<file path="src/rtl/ipxact_regbank_pkg.sv">
// Shared types and write-merge helper for the parametrised register bank.
// The helper is also usable by verification models.
package ipxact_regbank_pkg;

  typedef enum logic [1:0] {
    ACC_RW  = 2'd0,
    ACC_RO  = 2'd1,
    ACC_W1C = 2'd2,
    ACC_WO  = 2'd3
  } acc_mode_e;

  typedef enum logic {
    ST_IDLE = 1'b0,
    ST_RESP = 1'b1
  } state_e;

  localparam int MAX_DW   = 64;
  localparam int MAX_STRB = MAX_DW / 8;

  // Operates at the widest supported width; callers zero-extend and truncate.
  function automatic logic [MAX_DW-1:0] apply_write(
    input logic [MAX_DW-1:0]   old_val,
    input logic [MAX_DW-1:0]   wdata,
    input logic [MAX_STRB-1:0] strb,
    input acc_mode_e           mode
  );
    logic [MAX_DW-1:0] mask;
    logic [MAX_DW-1:0] result;
    for (int b = 0; b < MAX_STRB; b++) begin
      mask[8*b +: 8] = {8{strb[b]}};
    end
    case (mode)
      ACC_RW, ACC_WO: result = (old_val & ~mask) | (wdata & mask);
      ACC_W1C:        result = old_val & ~(wdata & mask);
      default:        result = old_val;
    endcase
    return result;
  endfunction

endpackage

</file>
<file path="src/rtl/ipxact_regbank_cell.sv">
// One register of the bank: access-mode update rules, reset value and
// optional exemption from reset.
module ipxact_regbank_cell
  import ipxact_regbank_pkg::*;
#(
  parameter int                    DATA_WIDTH  = 32,
  parameter acc_mode_e             MODE        = ACC_RW,
  parameter logic [DATA_WIDTH-1:0] RESET_VALUE = '0,
  parameter bit                    NO_RESET    = 1'b0
) (
  input  logic                    clk,
  input  logic                    rst,
  input  logic                    wr_en,
  input  logic [DATA_WIDTH-1:0]   wdata,
  input  logic [DATA_WIDTH/8-1:0] strb,
  input  logic [DATA_WIDTH-1:0]   hw_in,
  output logic [DATA_WIDTH-1:0]   value
);

  logic [DATA_WIDTH-1:0] value_q;
  logic [DATA_WIDTH-1:0] value_d;
  logic [DATA_WIDTH-1:0] wr_val;

  assign wr_val = DATA_WIDTH'(apply_write(MAX_DW'(value_q), MAX_DW'(wdata),
                                          MAX_STRB'(strb), MODE));

  // OR-ing hw_in after the clear lets a hardware set win over a W1C write.
  always_comb begin
    value_d = value_q;
    case (MODE)
      ACC_RO:  value_d = hw_in;
      ACC_W1C: value_d = (wr_en ? wr_val : value_q) | hw_in;
      default: if (wr_en) value_d = wr_val;
    endcase
  end

  always_ff @(posedge clk) begin
    if (rst) begin
      if (!NO_RESET) value_q <= RESET_VALUE;
    end else begin
      value_q <= value_d;
    end
  end

  assign value = value_q;

endmodule

</file>
<file path="src/rtl/ipxact_regbank.sv">
// Register bank slave: single-outstanding valid/ready request/response port
// in front of NUM_REGS access-moded registers exposed as a flat image.
//
// state   | meaning
// IDLE    | ready for a request; an accepted access is performed immediately
// RESP    | response held on rsp_* until rsp_ready
module ipxact_regbank
  import ipxact_regbank_pkg::*;
#(
  parameter int                             DATA_WIDTH    = 32,
  parameter int                             NUM_REGS      = 9,
  parameter int                             ADDR_WIDTH    = 4,
  parameter logic [2*NUM_REGS-1:0]          ACCESS        = '0,
  parameter logic [NUM_REGS*DATA_WIDTH-1:0] RESET_VALUES  = '0,
  parameter logic [NUM_REGS-1:0]            NO_RESET_MASK = '0
) (
  input  logic                             clk,
  input  logic                             rst,
  input  logic                             req_valid,
  output logic                             req_ready,
  input  logic                             req_write,
  input  logic [ADDR_WIDTH-1:0]            req_addr,
  input  logic [DATA_WIDTH-1:0]            req_wdata,
  input  logic [DATA_WIDTH/8-1:0]          req_strb,
  output logic                             rsp_valid,
  input  logic                             rsp_ready,
  output logic [DATA_WIDTH-1:0]            rsp_rdata,
  output logic                             rsp_err,
  input  logic [NUM_REGS*DATA_WIDTH-1:0]   hw_in,
  output logic [NUM_REGS*DATA_WIDTH-1:0]   regs_out,
  output logic [NUM_REGS-1:0]              wr_pulse
);

  state_e                state_q, state_d;
  logic [DATA_WIDTH-1:0] rdata_q, rdata_d;
  logic                  err_q, err_d;
  logic [NUM_REGS-1:0]   wr_pulse_q, wr_pulse_d;
  logic [NUM_REGS-1:0]   wr_en;
  logic [NUM_REGS-1:0]   addr_sel;
  logic [DATA_WIDTH-1:0] reg_val [NUM_REGS];
  logic [DATA_WIDTH-1:0] sel_val;
  acc_mode_e             sel_mode;
  logic                  accept;
  logic                  addr_hit;

  assign accept   = req_valid && (state_q == ST_IDLE);
  assign addr_hit = int'(req_addr) < NUM_REGS;

  always_comb begin
    addr_sel = '0;
    sel_val  = '0;
    sel_mode = ACC_RW;
    for (int i = 0; i < NUM_REGS; i++) begin
      if (int'(req_addr) == i) begin
        addr_sel[i] = 1'b1;
        sel_val     = reg_val[i];
        sel_mode    = acc_mode_e'(ACCESS[2*i +: 2]);
      end
    end
  end

  // Response fields are captured at acceptance and held through RESP.
  always_comb begin
    rdata_d    = rdata_q;
    err_d      = err_q;
    wr_en      = '0;
    wr_pulse_d = '0;
    if (accept) begin
      rdata_d = '0;
      err_d   = 1'b0;
      if (!addr_hit) begin
        err_d = 1'b1;
      end else if (req_write) begin
        if (sel_mode == ACC_RO) err_d = 1'b1;
        else                    wr_en = addr_sel;
      end else if (sel_mode != ACC_WO) begin
        rdata_d = sel_val;
      end
      wr_pulse_d = wr_en;
    end
  end

  always_ff @(posedge clk) begin
    if (rst) begin
      state_q    <= ST_IDLE;
      rdata_q    <= '0;
      err_q      <= 1'b0;
      wr_pulse_q <= '0;
    end else begin
      state_q    <= state_d;
      rdata_q    <= rdata_d;
      err_q      <= err_d;
      wr_pulse_q <= wr_pulse_d;
    end
  end

  always_comb begin
    state_d = state_q;
    case (state_q)
      ST_IDLE: if (req_valid) state_d = ST_RESP;
      ST_RESP: if (rsp_ready) state_d = ST_IDLE;
      default: state_d = ST_IDLE;
    endcase
  end

  always_comb begin
    req_ready = (state_q == ST_IDLE);
    rsp_valid = (state_q == ST_RESP);
  end

  assign rsp_rdata = rdata_q;
  assign rsp_err   = err_q;
  assign wr_pulse  = wr_pulse_q;

  for (genvar g = 0; g < NUM_REGS; g++) begin : g_reg
    ipxact_regbank_cell #(
      .DATA_WIDTH  (DATA_WIDTH),
      .MODE        (acc_mode_e'(ACCESS[2*g +: 2])),
      .RESET_VALUE (RESET_VALUES[g*DATA_WIDTH +: DATA_WIDTH]),
      .NO_RESET    (NO_RESET_MASK[g])
    ) u_cell (
      .clk   (clk),
      .rst   (rst),
      .wr_en (wr_en[g]),
      .wdata (req_wdata),
      .strb  (req_strb),
      .hw_in (hw_in[g*DATA_WIDTH +: DATA_WIDTH]),
      .value (reg_val[g])
    );
    assign regs_out[g*DATA_WIDTH +: DATA_WIDTH] = reg_val[g];
  end

endmodule
</file>
<file path="config.mk">
export PLATFORM = ihp-sg13g2
export DESIGN_NAME = ipxact_regbank
export DESIGN_NICKNAME = d
export VERILOG_FILES = /design/src/rtl/ipxact_regbank_pkg.sv /design/src/rtl/ipxact_regbank_cell.sv /design/src/rtl/ipxact_regbank.sv
export SDC_FILE = /design/constraint.sdc
export NUM_CORES = 1
export LEC_CHECK = 0
export ABC_AREA = 1
export BUFFER_PORTS_ARGS = -buffer_cell sg13g2_buf_1
export CORE_UTILIZATION = 51
export DETAILED_ROUTE_END_ITERATION = 7
export GPL_TIMING_DRIVEN = 0
export PLACE_DENSITY = 0.82
export SYNTH_ARGS = -nofsm -noshare
export SYNTH_HDL_FRONTEND = slang
export SYNTH_SLANG_ARGS = --single-unit
</file>
<file path="constraint.sdc">
create_clock -name clk -period 1.5 [get_ports clk]
set_input_delay 0.075 -clock clk [delete_from_list [all_inputs] [get_ports clk]]
set_output_delay 0.075 -clock clk [all_outputs]
set_load 0.005 [all_outputs]
</file>
# After elaboration in Yosys (flattened, before gate mapping)

Cells that the tools add are included.

Flip-flop bits (word level): 331
Latch bits: 0
Bits in writable memories: 0
Bits in read-only memories: 0
Input port bits: 333
Output and inout bits: 332
Memories: 0

Add/subtract/negate cells: 0
Multiply operators: 0
Divide/modulo/power cells: 0
Magnitude comparators: 1
Equality and inequality tests: 8
Shift-type cells: 0
Mux-type cells: 27
Bitwise logic cells: 21
Reduce and logical (&&, ||, !) cells: 2

Operators by type and width:

| kind                                                 | count |
|---|---|
| 2-to-1 mux 32 bit                                    | 11 |
| AND 32 bit                                           | 10 |
| bitwise OR 32 bit                                    | 9 |
| inverter 32 bit                                      | 1 |
| 2-to-1 mux 9 bit                                     | 3 |
| equality test 4 bit (second input constant)          | 5 |
| 2-to-1 mux 1 bit                                     | 12 |
| equality test 4 x 3 -> 1 bit (second input constant) | 2 |
| equality test 4 x 2 -> 1 bit (second input constant) | 1 |
| logical NOT 4 bit                                    | 1 |
| < comparator 4 bit (second input constant)           | 1 |
| one-hot mux 1 bit (2 select lines)                   | 1 |
| logical AND 1 bit                                    | 1 |
| inverter 1 bit                                       | 1 |

# Depth between registers and ports, before layout

Gate-level depths: netlist of run 1.

Depth after elaboration: 12
Depth in mapped cells: 11
Gate-level depth less buffers: 9

# Hierarchy

From an unflattened synthesis of run 1, not the netlist that was laid out.

Cells, all modules: 2903
Area total of the unflattened synthesis: 37781.3 sq um

By module, submodules not included:

| module              | times used | cells an instance | area each (sq um) | sequential area each (sq um) |
|---|---|---|---|---|
| ipxact_regbank_cell | 9          | 241               | 3278.6            | 1567.6 |
| ipxact_regbank      | 1          | 734               | 8273.7            | 2106.5 |

# Worst setup path before layout of run 1

OpenSTA, ideal clock, no wires.

Kind: register to register
From: reg state_q (netlist: rsp_valid)
To: reg g_reg[0].u_cell.value_q[23]
Library setup time: 0.122 ns
Arrival: 1.052 ns
Path slack: 0.325 ns
Stages on the path, launching flop included: 12
Path buffers: 3
Period minus slack after synthesis: 1.175 ns
Path through: dfrbpq_1 > inv_4 > nand2_2 > buf_4 > nor2b_2 > inv_4 > buf_8 > nor2_2 > nand2_2 > buf_8 > o21ai_1 > a21oi_1

Cells in the longest elaborated chain, start to end: 3

Ends and longest elaborated chain:

| item                     | RTL line                  | text |
|---|---|---|
| start: declaration       | ipxact_regbank.sv:34      | `state_e state_q, state_d;` |
| start signal: assignment | ipxact_regbank.sv:90      | `state_q <= state_d;` |
| inverter 1 bit           | --                        |  |
| net req_ready            | ipxact_regbank.sv:20      | `output logic req_ready,` |
| logical AND 1 bit        | ipxact_regbank.sv:46      | `assign accept = req_valid && (state_q == ST_IDLE);` |
| 2-to-1 mux 9 bit         | --                        |  |
| end signal: assignment   | ipxact_regbank_cell.sv:41 | `value_q <= value_d;` |
| end: declaration         | ipxact_regbank_cell.sv:20 | `logic [DATA_WIDTH-1:0] value_q;` |

The timed path passes the listed nets, and every way through them passes these cells.
A chain may end at the register's enable or synchronous reset.

# Worst setup path in the final report of run 1

From: in req_addr[1]
To: reg rdata_q[30] (netlist: rsp_rdata[30])

Cells in the longest elaborated chain, start to end: 12
Elaborated cells between the ends (all ways): 21
Those cells by class: order compare (1); eq/ne (8); mux (11); reduce/logical (1)

Ends and longest elaborated chain:

| item                           | RTL line             | text |
|---|---|---|
| start: declaration             | ipxact_regbank.sv:22 | `input logic [ADDR_WIDTH-1:0] req_addr,` |
| logical NOT 4 bit              | ipxact_regbank.sv:54 | `if (int'(req_addr) == i) begin` |
| 2-to-1 mux 32 bit (9 in a row) | ipxact_regbank.sv:54 |  |
| 2-to-1 mux 32 bit              | ipxact_regbank.sv:73 | `end else if (req_write) begin` |
| 2-to-1 mux 32 bit *            | ipxact_regbank.sv:71 | `if (!addr_hit) begin` |
| end signal: assignment         | ipxact_regbank.sv:91 | `rdata_q <= rdata_d;` |
| end: declaration               | ipxact_regbank.sv:35 | `logic [DATA_WIDTH-1:0] rdata_q, rdata_d;` |

Every way passes the cells marked *; elsewhere a longest branch is shown, timed or not.

==> flow_metrics.tcl, run 1 <==
set metrics [dict create \
    nWellTaps 0 \
    clk_path_buf_depth 3 \
    finalWorstSetupSlack_ps -85.0 \
    critPathLaunchType "primary input" \
    timing.final.crit_share 1.06 \
    seqPwrFrac 0.576 \
    synth_mux_area_frac 0 \
    syn_area_um2 29700 \
    drcViolationCount 0 \
    hp-class "in2reg" \
    cts.reportedPaths.clkPinSlew_ps 30 \
    hold_path_depth 4 \
    final_common_cell "buf_1" \
    synth_xor_area_frac 0 \
    io_pins 665 \
    slew_headroom 0.792 \
    cts.sinks 331 \
    worstPathRequired_ps 1690 \
    synth_compound_area_frac 0.196 \
    wirelength_um 110000 \
    die_w_um 276 \
    gp_congestion 0.604 \
    start_util 0.518 \
    r2r-start "rsp_valid" \
    grt_use_total 0.181 \
    p_switching_uw 3560 \
    dr_total_vias 18200 \
    worstMarginPinSlew_ps 522 \
    fin_skew_ps 6.97 \
    power.static_leakage_uw 1.38 \
    drt_iter0_markers 1829 \
    setup_viol 8 \
    arrival_ps 1780 \
    synth_comb_area_leader "compound AO/OA/AOI/OAI gates" \
    path_max_fanout 8 \
    die_h_um 276 \
    maxClockFrequency_mhz 631 \
    path_class "in2reg" \
    maxSlewViolCount 0 \
    fin_hold_ws_ps 54.1 \
    rsz0062_at_grt "true" \
    p_per_area_nw_per_um2 530 \
    maxCapViolCount 0 \
    cts_made_buffers 51 \
    fin_nets 3220 \
    drv_fanout 0 \
    worst-r2r-setup-slack_ps -10 \
    fill_cells 2696 \
    core_area_um2 57400 \
    vdd_drop_max_mv 14.7 \
    rr_worst_depth 13 \
    areaGrowthSynthToFinish_pct 33.0 \
    dp_hpwl_um 86000 \
    violations "negative setup slack" \
    swShare 0.170 \
    min-delay-start "req_write" \
    r2r-end "g_reg[7].u_cell.value[6]" \
    yosys.area_share.simple 0.157 \
    ys_seq_area_frac 0.546 \
    insertion_delay_ps 330 \
    routedWlPerCell_um 38.0 \
    synth_top_area_cell "dfrbpq_1" \
    synth_cells 1945 \
    viasPerCell 6.31 \
    synth_seq_cells 331 \
    setup_tns_ps -327 \
    design.die.area_um2 76400 \
    grt_pass1_wl_um 149000 \
    finalCriticalPeriod_ps 1580 \
    hold_end "rsp_rdata[0]" \
    most-common-layout-cells "buf_1 (572), tiehi (331), dfrbpq_1 (330)" \
    cp-end-kind "flop" \
    power.internal_uw 17400 \
    synth_area_per_cell_um2 15.3 \
    synth_top_area_frac 0.546 \
    p_comb_frac 0.046 \
    layout-drive-gt1-share 0.0916 \
    pwr-share-clk 0.379 \
    ys_types 21 \
    finalHoldViolCount 0 \
    grt_max_degree 9 \
    htreeDepth 3 \
    drt-pass1-iter-count 5 \
    grt_overflow_total 0 \
    cts-root-buf "buf_8" \
    antenna_found_initial 0 \
    synthTopCellsByArea "dfrbpq_1 (55%), a21oi_1 (10%), o21ai_1 (9.6%)" \
    ant_nets 0 \
    status "finished with violations" \
    cts_tree "built" \
    row_count 63 \
    yosysWarningCount 1 \
    p_total_uw 20900 \
    grt_pass1_vias 17300 \
    n_antenna_cell 0 \
    portBuffers 339 \
]
-- critical path, cell delays in order --
cell and delay [ps]:
buf_1 90, nor2_1 70, buf_2 130, buf_2 130, buf_1 240, nand2_1 120
nor2_1 430, a21oi_1 240, nand3_1 110, nand2_1 70, a21oi_1 70
-- cell type report --
| class | count | area, um^2 | share of cell area |
|---|---|---|---|
| plain buffers | 160 | 1670 | 0.0423 |
| clock buffers | 58 | 2430 | 0.0616 |
| inverters | 243 | 1340 | 0.0338 |
| multi-input cells | 1207 | 10500 | 0.266 |
| flip-flops and latches | 331 | 16200 | 0.410 |
| tie cells | 331 | 2400 | 0.0608 |
| repair buffers | 562 | 4950 | 0.125 |
-- repair_timing --
item                                    in CTS  in global routing
hold buffers                                 1                  0
endpoints found under the hold margin        1                  0
gates cloned                                 0                  0
setup buffers                               62                 38
endpoints found under the setup margin     322                254
pin swaps                                   25                 13
gates resized for setup                     83                 79
-- state kept, by name, summed over array words and instances (netlist names) --
| signal | cells |
|---|---|
| rsp_err | 1 |
| g.u_cell.value | 288 |
| wr_pulse | 9 |
| rsp_rdata | 32 |
| rsp_valid | 1 |
-- routing by layer --
layer	wire [um]	GRT usage	up-vias
Metal2	42400	0.376	8515
Metal1	-	-	8244
Metal4	12300	0.0270	95
Metal5	1250	0.00524	-
Metal3	53800	0.320	1395
-- synthesized netlist by cell type, drive strengths merged --
master / n
dfrbpq: 331
a21oi: 327
o21ai: 314
inv: 243
nand2: 233
nand3: 167
buf: 163
nor2: 122
nor3: 32
nor2b: 10
a22oi: 1
nand2b: 1
tiehi: 1
-- through the flow --
step / cell area [um^2] / util / cells / setup slack (ps)
final: 39500 / 0.689 / 2892 / -85.0
after global routing: 39500 / 0.689 / 2892 / -82.5
after CTS: 38900 / 0.677 / 2858 / 0.595
after detailed placement: 35500 / 0.618 / 2737 / -803
after global placement: 34600 / 0.603 / 2614 / -162
after floorplan: 32100 / - / 2275 / 325
-- worst max-delay path by stage --
stage	start	slack, ps	end	cells after the start
final	req_addr[1]	-80	rsp_rdata[30]	11
after global routing	rsp_valid	-80	g_reg[7].u_cell.value[6]	13
after CTS	rsp_valid	0.6	g_reg[0].u_cell.value[15]	15
after detailed placement	rsp_valid	-800	g_reg[1].u_cell.value[23]	14
after global placement	req_addr[1]	-160	rsp_rdata[22]	11
after floorplan	rsp_valid	330	g_reg[0].u_cell.value[23]	11
-- power by group through the flow --
| stage | Clock (uW) | Sequential (uW) | Combinational [uW] |
|---|---|---|---|
| finish | 7930 | 12100 | 962 |
| floorplan | 0 | 12100 | 445 |
| global placement | 0 | 12200 | 742 |
| CTS | 7830 | 12100 | 889 |
| global route | 8170 | 12100 | 1020 |
| detailed placement | 0 | 12200 | 844 |
-- kinds of logic (layout without fill, tap and decap cells) --
family,count (synthesis),count (layout)
AO/OA/AOI/OAI,642,642
buffers and inverters,406,1023
AND/OR/NAND/NOR,565,565
other,1,331
flip-flops,331,331
Power figures use the tool's default switching activity.
==> run 2, diff against run 1 <==
--- a/config.mk
+++ b/config.mk
@@ -6,11 +6,13 @@
 export NUM_CORES = 1
 export LEC_CHECK = 0
 export ABC_AREA = 1
+export ABC_CLOCK_PERIOD_IN_PS = 1500
 export BUFFER_PORTS_ARGS = -buffer_cell sg13g2_buf_1
 export CORE_UTILIZATION = 51
 export DETAILED_ROUTE_END_ITERATION = 7
 export GPL_TIMING_DRIVEN = 0
 export PLACE_DENSITY = 0.82
+export SKIP_LAST_GASP = 1
 export SYNTH_ARGS = -nofsm -noshare
 export SYNTH_HDL_FRONTEND = slang
 export SYNTH_SLANG_ARGS = --single-unit
==> run 2 against run 1 <==
  * The flow still finishes with violations (negative setup slack)
  * Register-to-register slack hardly changed
  * Clock skew is 0.81 ps higher
  * First-iteration DRC count is 2.5% higher
  * Sequential cell count stayed put
  * Global-route usage stayed put
  * Final cell count stayed put
  * Count of clock-buffer cells in the layout stayed put
  * Die area stayed put
  * Largest cell class unchanged
  * Largest power group unchanged
==> flow_metrics.tcl, run 2 (same netlist as run 1, synthesis figures left out) <==
set metrics [dict create \
    status "finished with violations" \
    violations "negative setup slack" \
    cts.sinks 331 \
    min-delay-start "req_write" \
    insertion_delay_ps 330 \
    finalCriticalPeriod_ps 1540 \
    worst-r2r-setup-slack_ps -20 \
    areaGrowthSynthToFinish_pct 32.9 \
    cts_tree "built" \
    htreeDepth 3 \
    worstPathRequired_ps 1690 \
    postLayoutCoreUtil 0.688 \
    drv_fanout 0 \
    p_per_area_nw_per_um2 531 \
    row_count 63 \
    maxCapViolCount 0 \
    path_max_fanout 8 \
    maxClockFrequency_mhz 648 \
    timing.final.crit_share 1.03 \
    fill_cells 2705 \
    r2r-start "rsp_valid" \
    viasPerCell 6.32 \
    grt_max_degree 9 \
    vdd_drop_max_mv 14.9 \
    rsz0062_at_grt "true" \
    layout.area.seq_um2 16200 \
    clk_path_buf_depth 3 \
    cts_made_buffers 51 \
    drt_iter0_markers 1875 \
    dp_hpwl_um 86000 \
    maxSlewViolCount 0 \
    largest_reg_flops 288 \
    core_area_um2 57400 \
    worstMarginPinSlew_ps 518 \
    nWellTaps 0 \
    antenna_found_initial 0 \
    die_w_um 276 \
    final_common_cell "buf_1" \
    dr_total_vias 18300 \
    cts.reportedPaths.clkPinSlew_ps 30 \
    portBuffers 339 \
    gp_congestion 0.604 \
    power.static_leakage_uw 1.38 \
    ant_nets 0 \
    start_util 0.518 \
    fin_skew_ps 7.78 \
    path_class "in2reg" \
    design.die.area_um2 76400 \
    most-common-layout-cells "buf_1 (572), tiehi (331), dfrbpq_1 (330)" \
    fin_nets 3220 \
    drt-pass1-iter-count 5 \
    wirelength_um 110000 \
    setup_viol 11 \
    cp-end-kind "flop" \
    hold_end "rsp_rdata[0]" \
    critPathLaunchType "primary input" \
    hold_path_depth 4 \
    r2r-end "g_reg[7].u_cell.value[1]" \
    fin_hold_ws_ps 50.6 \
    grt_use_total 0.181 \
    wl_metal4_um 12300 \
    grt_pass1_wl_um 149000 \
    drcViolationCount 0 \
    rr_worst_depth 12 \
    finalWorstSetupSlack_ps -43.6 \
    wl_metal3_um 53500 \
    n_antenna_cell 0 \
    grt_pass1_vias 17300 \
    wl_metal2_um 42800 \
    routedWlPerCell_um 38.1 \
    layout-drive-gt1-share 0.0913 \
    hp-class "in2reg" \
    multi_input_area_um2 10500 \
    io_pins 665 \
    slew_headroom 0.793 \
    grt_overflow_total 0 \
    finalHoldViolCount 0 \
    cts-root-buf "buf_8" \
    arrival_ps 1740 \
    die_h_um 276 \
]
[run 2: changes by cell type in the layout (fill, tap and decap cells not counted)]
cell and change:
a21oi_2 -1, buf_16 -1, buf_8 +1, a21oi_1 +1
[run 2: worst max path at each step]
stage | from | slack (ps) | cells past startpoint | end
after global placement | req_addr[1] | -160 | 11 | rsp_rdata[22]
after detailed placement | rsp_valid | -800 | 14 | g_reg[1].u_cell.value[23]
final | req_addr[1] | -40 | 11 | rsp_rdata[28]
after CTS | rsp_valid | 0.6 | 15 | g_reg[0].u_cell.value[15]
after floorplan | rsp_valid | 330 | 11 | g_reg[0].u_cell.value[23]
after global routing | rsp_valid | -80 | 12 | g_reg[7].u_cell.value[1]
[run 2: final cells by class]
class / instances / area share
Sequential cell: 331 / 0.411
Clock buffer: 58 / 0.0617
Buffer: 160 / 0.0423
Multi-Input combinational cell: 1207 / 0.266
Tie cell: 331 / 0.0608
Inverter: 243 / 0.0338
Timing Repair Buffer: 562 / 0.125
[run 2: timing repair]
action                                 4_1_cts  5_1_grt
setup endpoints to repair                  322      254
hold buffers                                 1        0
endpoints found under the hold margin        1        0
setup buffers                               62       38
pin swaps                                   25       13
gates resized for setup                     83       77
[run 2: critical path, cell delays in order]
cell     delay, ps
buf_1           90
nor2_1          70
buf_2          130
buf_2          120
buf_1          230
nand2_1        120
nor2_1         430
a21oi_1        210
nand3_1        130
nand2_1         70
a21oi_1         70
[run 2: metrics by stage]
| stage | area, um^2 | TNS, ps | power, uW | setup WS (ps) | std cells |
|---|---|---|---|---|---|
| finish | 39500 | -204 | 21000 | -43.6 | 2892 |
| global placement | 34600 | -3140 | 12900 | -162 | 2614 |
| floorplan | 32100 | 0 | 12600 | 325 | 2275 |
| detailed placement | 35500 | -143740 | 13000 | -803 | 2737 |
| CTS | 38900 | 0 | 20800 | 0.595 | 2858 |
| global route | 39500 | -1590 | 21200 | -84.7 | 2892 |
[run 2: where the power goes]
| group | total (uW) | switching [uW] | internal [uW] |
|---|---|---|---|
| clock | 7950 | 2790 | 5160 |
| combinational | 962 | 759 | 203 |
| sequential | 12100 | 30.7 | 12000 |
| total | 21000 | 3580 | 17400 |
[run 2: routing by layer]
layer	vias to the layer above	GRT usage	part of all wire
Metal2	8489	0.376	0.39
Metal1	8235	-	-
Metal5	-	0.00524	0.014
Metal4	108	0.0270	0.11
Metal3	1448	0.320	0.49
==> run 3, diff against run 2 <==
--- a/config.mk
+++ b/config.mk
@@ -5,10 +5,10 @@
 export SDC_FILE = /design/constraint.sdc
 export NUM_CORES = 1
 export LEC_CHECK = 0
-export ABC_AREA = 1
 export ABC_CLOCK_PERIOD_IN_PS = 1500
 export BUFFER_PORTS_ARGS = -buffer_cell sg13g2_buf_1
 export CORE_UTILIZATION = 51
+export CTS_CLUSTER_SIZE = 7
 export DETAILED_ROUTE_END_ITERATION = 7
 export GPL_TIMING_DRIVEN = 0
 export PLACE_DENSITY = 0.82
==> run 3 against run 2 <==
  * The flow still finishes with violations (negative setup slack)
  * Clock skew rose by 6.2 ps
  * Critical path depth is 1 lower
  * Die area is 2.4% higher
  * Power rose by 0.80%
  * Critical path type unchanged
==> flow_metrics.tcl, run 3 <==
set metrics [dict create \
    cts_made_buffers 57 \
    synthTopCellsByArea "dfrbpq_1 (53%), nand2_1 (14%), a21oi_1 (8.5%)" \
    timing.final.crit_share 1.01 \
    setup_viol 2 \
    clk_path_buf_depth 3 \
    largest_reg_flops 288 \
    worstPathRequired_ps 1700 \
    most-common-layout-cells "nand2_1 (589), buf_1 (473), tiehi (331)" \
    final_common_cell "nand2_1" \
    cts-root-buf "buf_8" \
    fin_skew_ps 14.0 \
    grt_pass1_vias 16900 \
    die_w_um 280 \
    routedWlPerCell_um 41.5 \
    p_switching_uw 3620 \
    dp_hpwl_um 91400 \
    drv_fanout 0 \
    synth_cells 1847 \
    core_area_um2 59100 \
    dr_total_vias 18100 \
    drcViolationCount 0 \
    worstMarginPinSlew_ps 571 \
    nWellTaps 0 \
    maxClockFrequency_mhz 660 \
    finalHoldViolCount 0 \
    portBuffers 340 \
    synth_seq_cells 331 \
    p_per_area_nw_per_um2 532 \
    die_h_um 280 \
    drt-pass1-iter-count 7 \
    path_cells "buf_4 -> buf_8 -> buf_1 -> buf_4 -> buf_2 -> buf_2 -> buf_2 -> nor2_2 -> a22oi_1 -> o21ai_1" \
    violations "negative setup slack" \
    swShare 0.171 \
    insertion_delay_ps 330 \
    fill_cells 2773 \
    pwr-share-clk 0.375 \
    ys_seq_area_frac 0.531 \
    p_comb_frac 0.055 \
    crit_start "req_addr[3]" \
    wirelength_um 114000 \
    arrival_ps 1720 \
    power.internal_uw 17500 \
    gp_congestion 0.596 \
    finalCriticalPeriod_ps 1510 \
    synth_area_per_cell_um2 16.5 \
    fin_nets 3084 \
    dpl_worst_slack_ps -835 \
    path_common_cell "buf_2" \
    fin_hold_ws_ps 87.4 \
    cts_tree "built" \
    finalWorstSetupSlack_ps -14.2 \
    maxSlewViolCount 0 \
    vdd_drop_max_mv 23.4 \
    cp_slowest_cell "buf_1" \
    path_max_fanout 8 \
    hp-class "in2reg" \
    viasPerCell 6.58 \
    grt_overflow_total 0 \
    synthMostInstantiatedCell "nand2_1" \
    io_pins 665 \
    start_util 0.517 \
    cts.sinks 331 \
    min-delay-start "req_addr[3]" \
    cts.reportedPaths.clkPinSlew_ps 30 \
    synth_common_cells "nand2_1 (589), dfrbpq_1 (331), a21oi_1 (286)" \
    syn_area_um2 30500 \
    design.die.area_um2 78200 \
    grt_pass1_wl_um 155000 \
    synth_top_area_cell "dfrbpq_1" \
    maxCapViolCount 0 \
    row_count 64 \
    n_antenna_cell 0 \
    areaGrowthSynthToFinish_pct 30.1 \
    htreeDepth 3 \
    rsz0062_at_grt "true" \
    slew_headroom 0.772 \
    postLayoutCoreUtil 0.672 \
    seqPwrFrac 0.569 \
    critPathLaunchType "primary input" \
    yosysWarningCount 1 \
    grt_use_total 0.185 \
    synthFlopType "dfrbpq_1" \
    ant_nets 0 \
    worst-r2r-setup-slack_ps 0 \
    power.static_leakage_uw 1.46 \
    path_class "in2reg" \
    ys_types 34 \
    grt_max_degree 9 \
    r2r-start "rsp_valid" \
    critical_path.max_stage_delay_ps 260 \
    cp-end-kind "flop" \
    antenna_found_initial 0 \
    drt_iter0_markers 1733 \
    synth_top_area_frac 0.531 \
    status "finished with violations" \
    layout-drive-gt1-share 0.118 \
]
## run 3: changes by cell type in the layout (fill, tap and decap cells not counted), moves of 63 or more
cell,change
a22oi_1,+63
nand2_1,+385
nor2_1,-81
buf_1,-99
o21ai_1,-248
nand3_1,-121
inv_1,-235
mux2_1,+69
## run 3: worst max-delay path, delay by kind of cell
kind / cells / cell delay [ps]
AOI/OAI and AO/OA: 2 / 200
buffers and inverters: 7 / 1250
and+or+nand+nor: 1 / 190
## run 3: cell families after synthesis
kind of cell	after synthesis	synth area share
AND/OR/NAND/NOR	828	0.218
other	1	0.000238
buffers and inverters	152	0.0567
multiplexers	72	0.0447
AO/OA/AOI/OAI	463	0.149
flip-flops	331	0.531
## run 3: power groups by stage
stage          sequential (uW)  clock, uW  combinational (uW)
4_1_cts                  12000       7830                1090
5_1_grt                  12000       8130                1200
6_report                 12000       7930                1170
2_1_floorplan            12100          0                 539
3_3_place_gp             12100          0                 890
3_5_place_dp             12100          0                1020
## run 3: path summary, 6_finish.rpt
path | endpoint | cells after the start
max | rsp_rdata[14] | 10
min | wr_pulse[8] | 4
max reg2reg | wr_pulse[8] | 8
min reg2reg | rsp_rdata[8] | 2
## run 3: stage by stage
stage          total power (uW)  setup TNS, ps  instance area, um^2  cells
6_report                  21100          -21.6                39700   2750
5_1_grt                   21400          -3.54                39700   2750
4_1_cts                   21000          -18.0                39600   2745
2_1_floorplan             12700              0                32900   2177
3_3_place_gp              13000           -256                35400   2517
3_5_place_dp              13100        -131660                36300   2640
## run 3: repair_timing
action | in CTS | in global routing
hold buffers | 33 | 0
pin swaps | 10 | 4
endpoints found under the hold margin | 33 | 0
setup endpoints to repair | 291 | 71
gates resized for setup | 51 | 17
setup buffers | 15 | 5
## run 3: metal layers
metal	vias up	GRT usage	routed length, um
Metal1	7993	-	-
Metal3	1401	0.327	55700
Metal2	8556	0.385	43700
Metal5	-	0.00898	2400
Metal4	134	0.0238	12400
## run 3: area by class of cell
class | instances | area, um^2 | share of cell area
timing repair buffer | 516 | 4370 | 0.110
clock buffer | 58 | 2430 | 0.0613
tie | 331 | 2400 | 0.0605
sequential | 331 | 16200 | 0.408
inverter | 5 | 27.2 | 0.000685
buffer | 146 | 1690 | 0.0426
multi-input combinational | 1363 | 12600 | 0.317
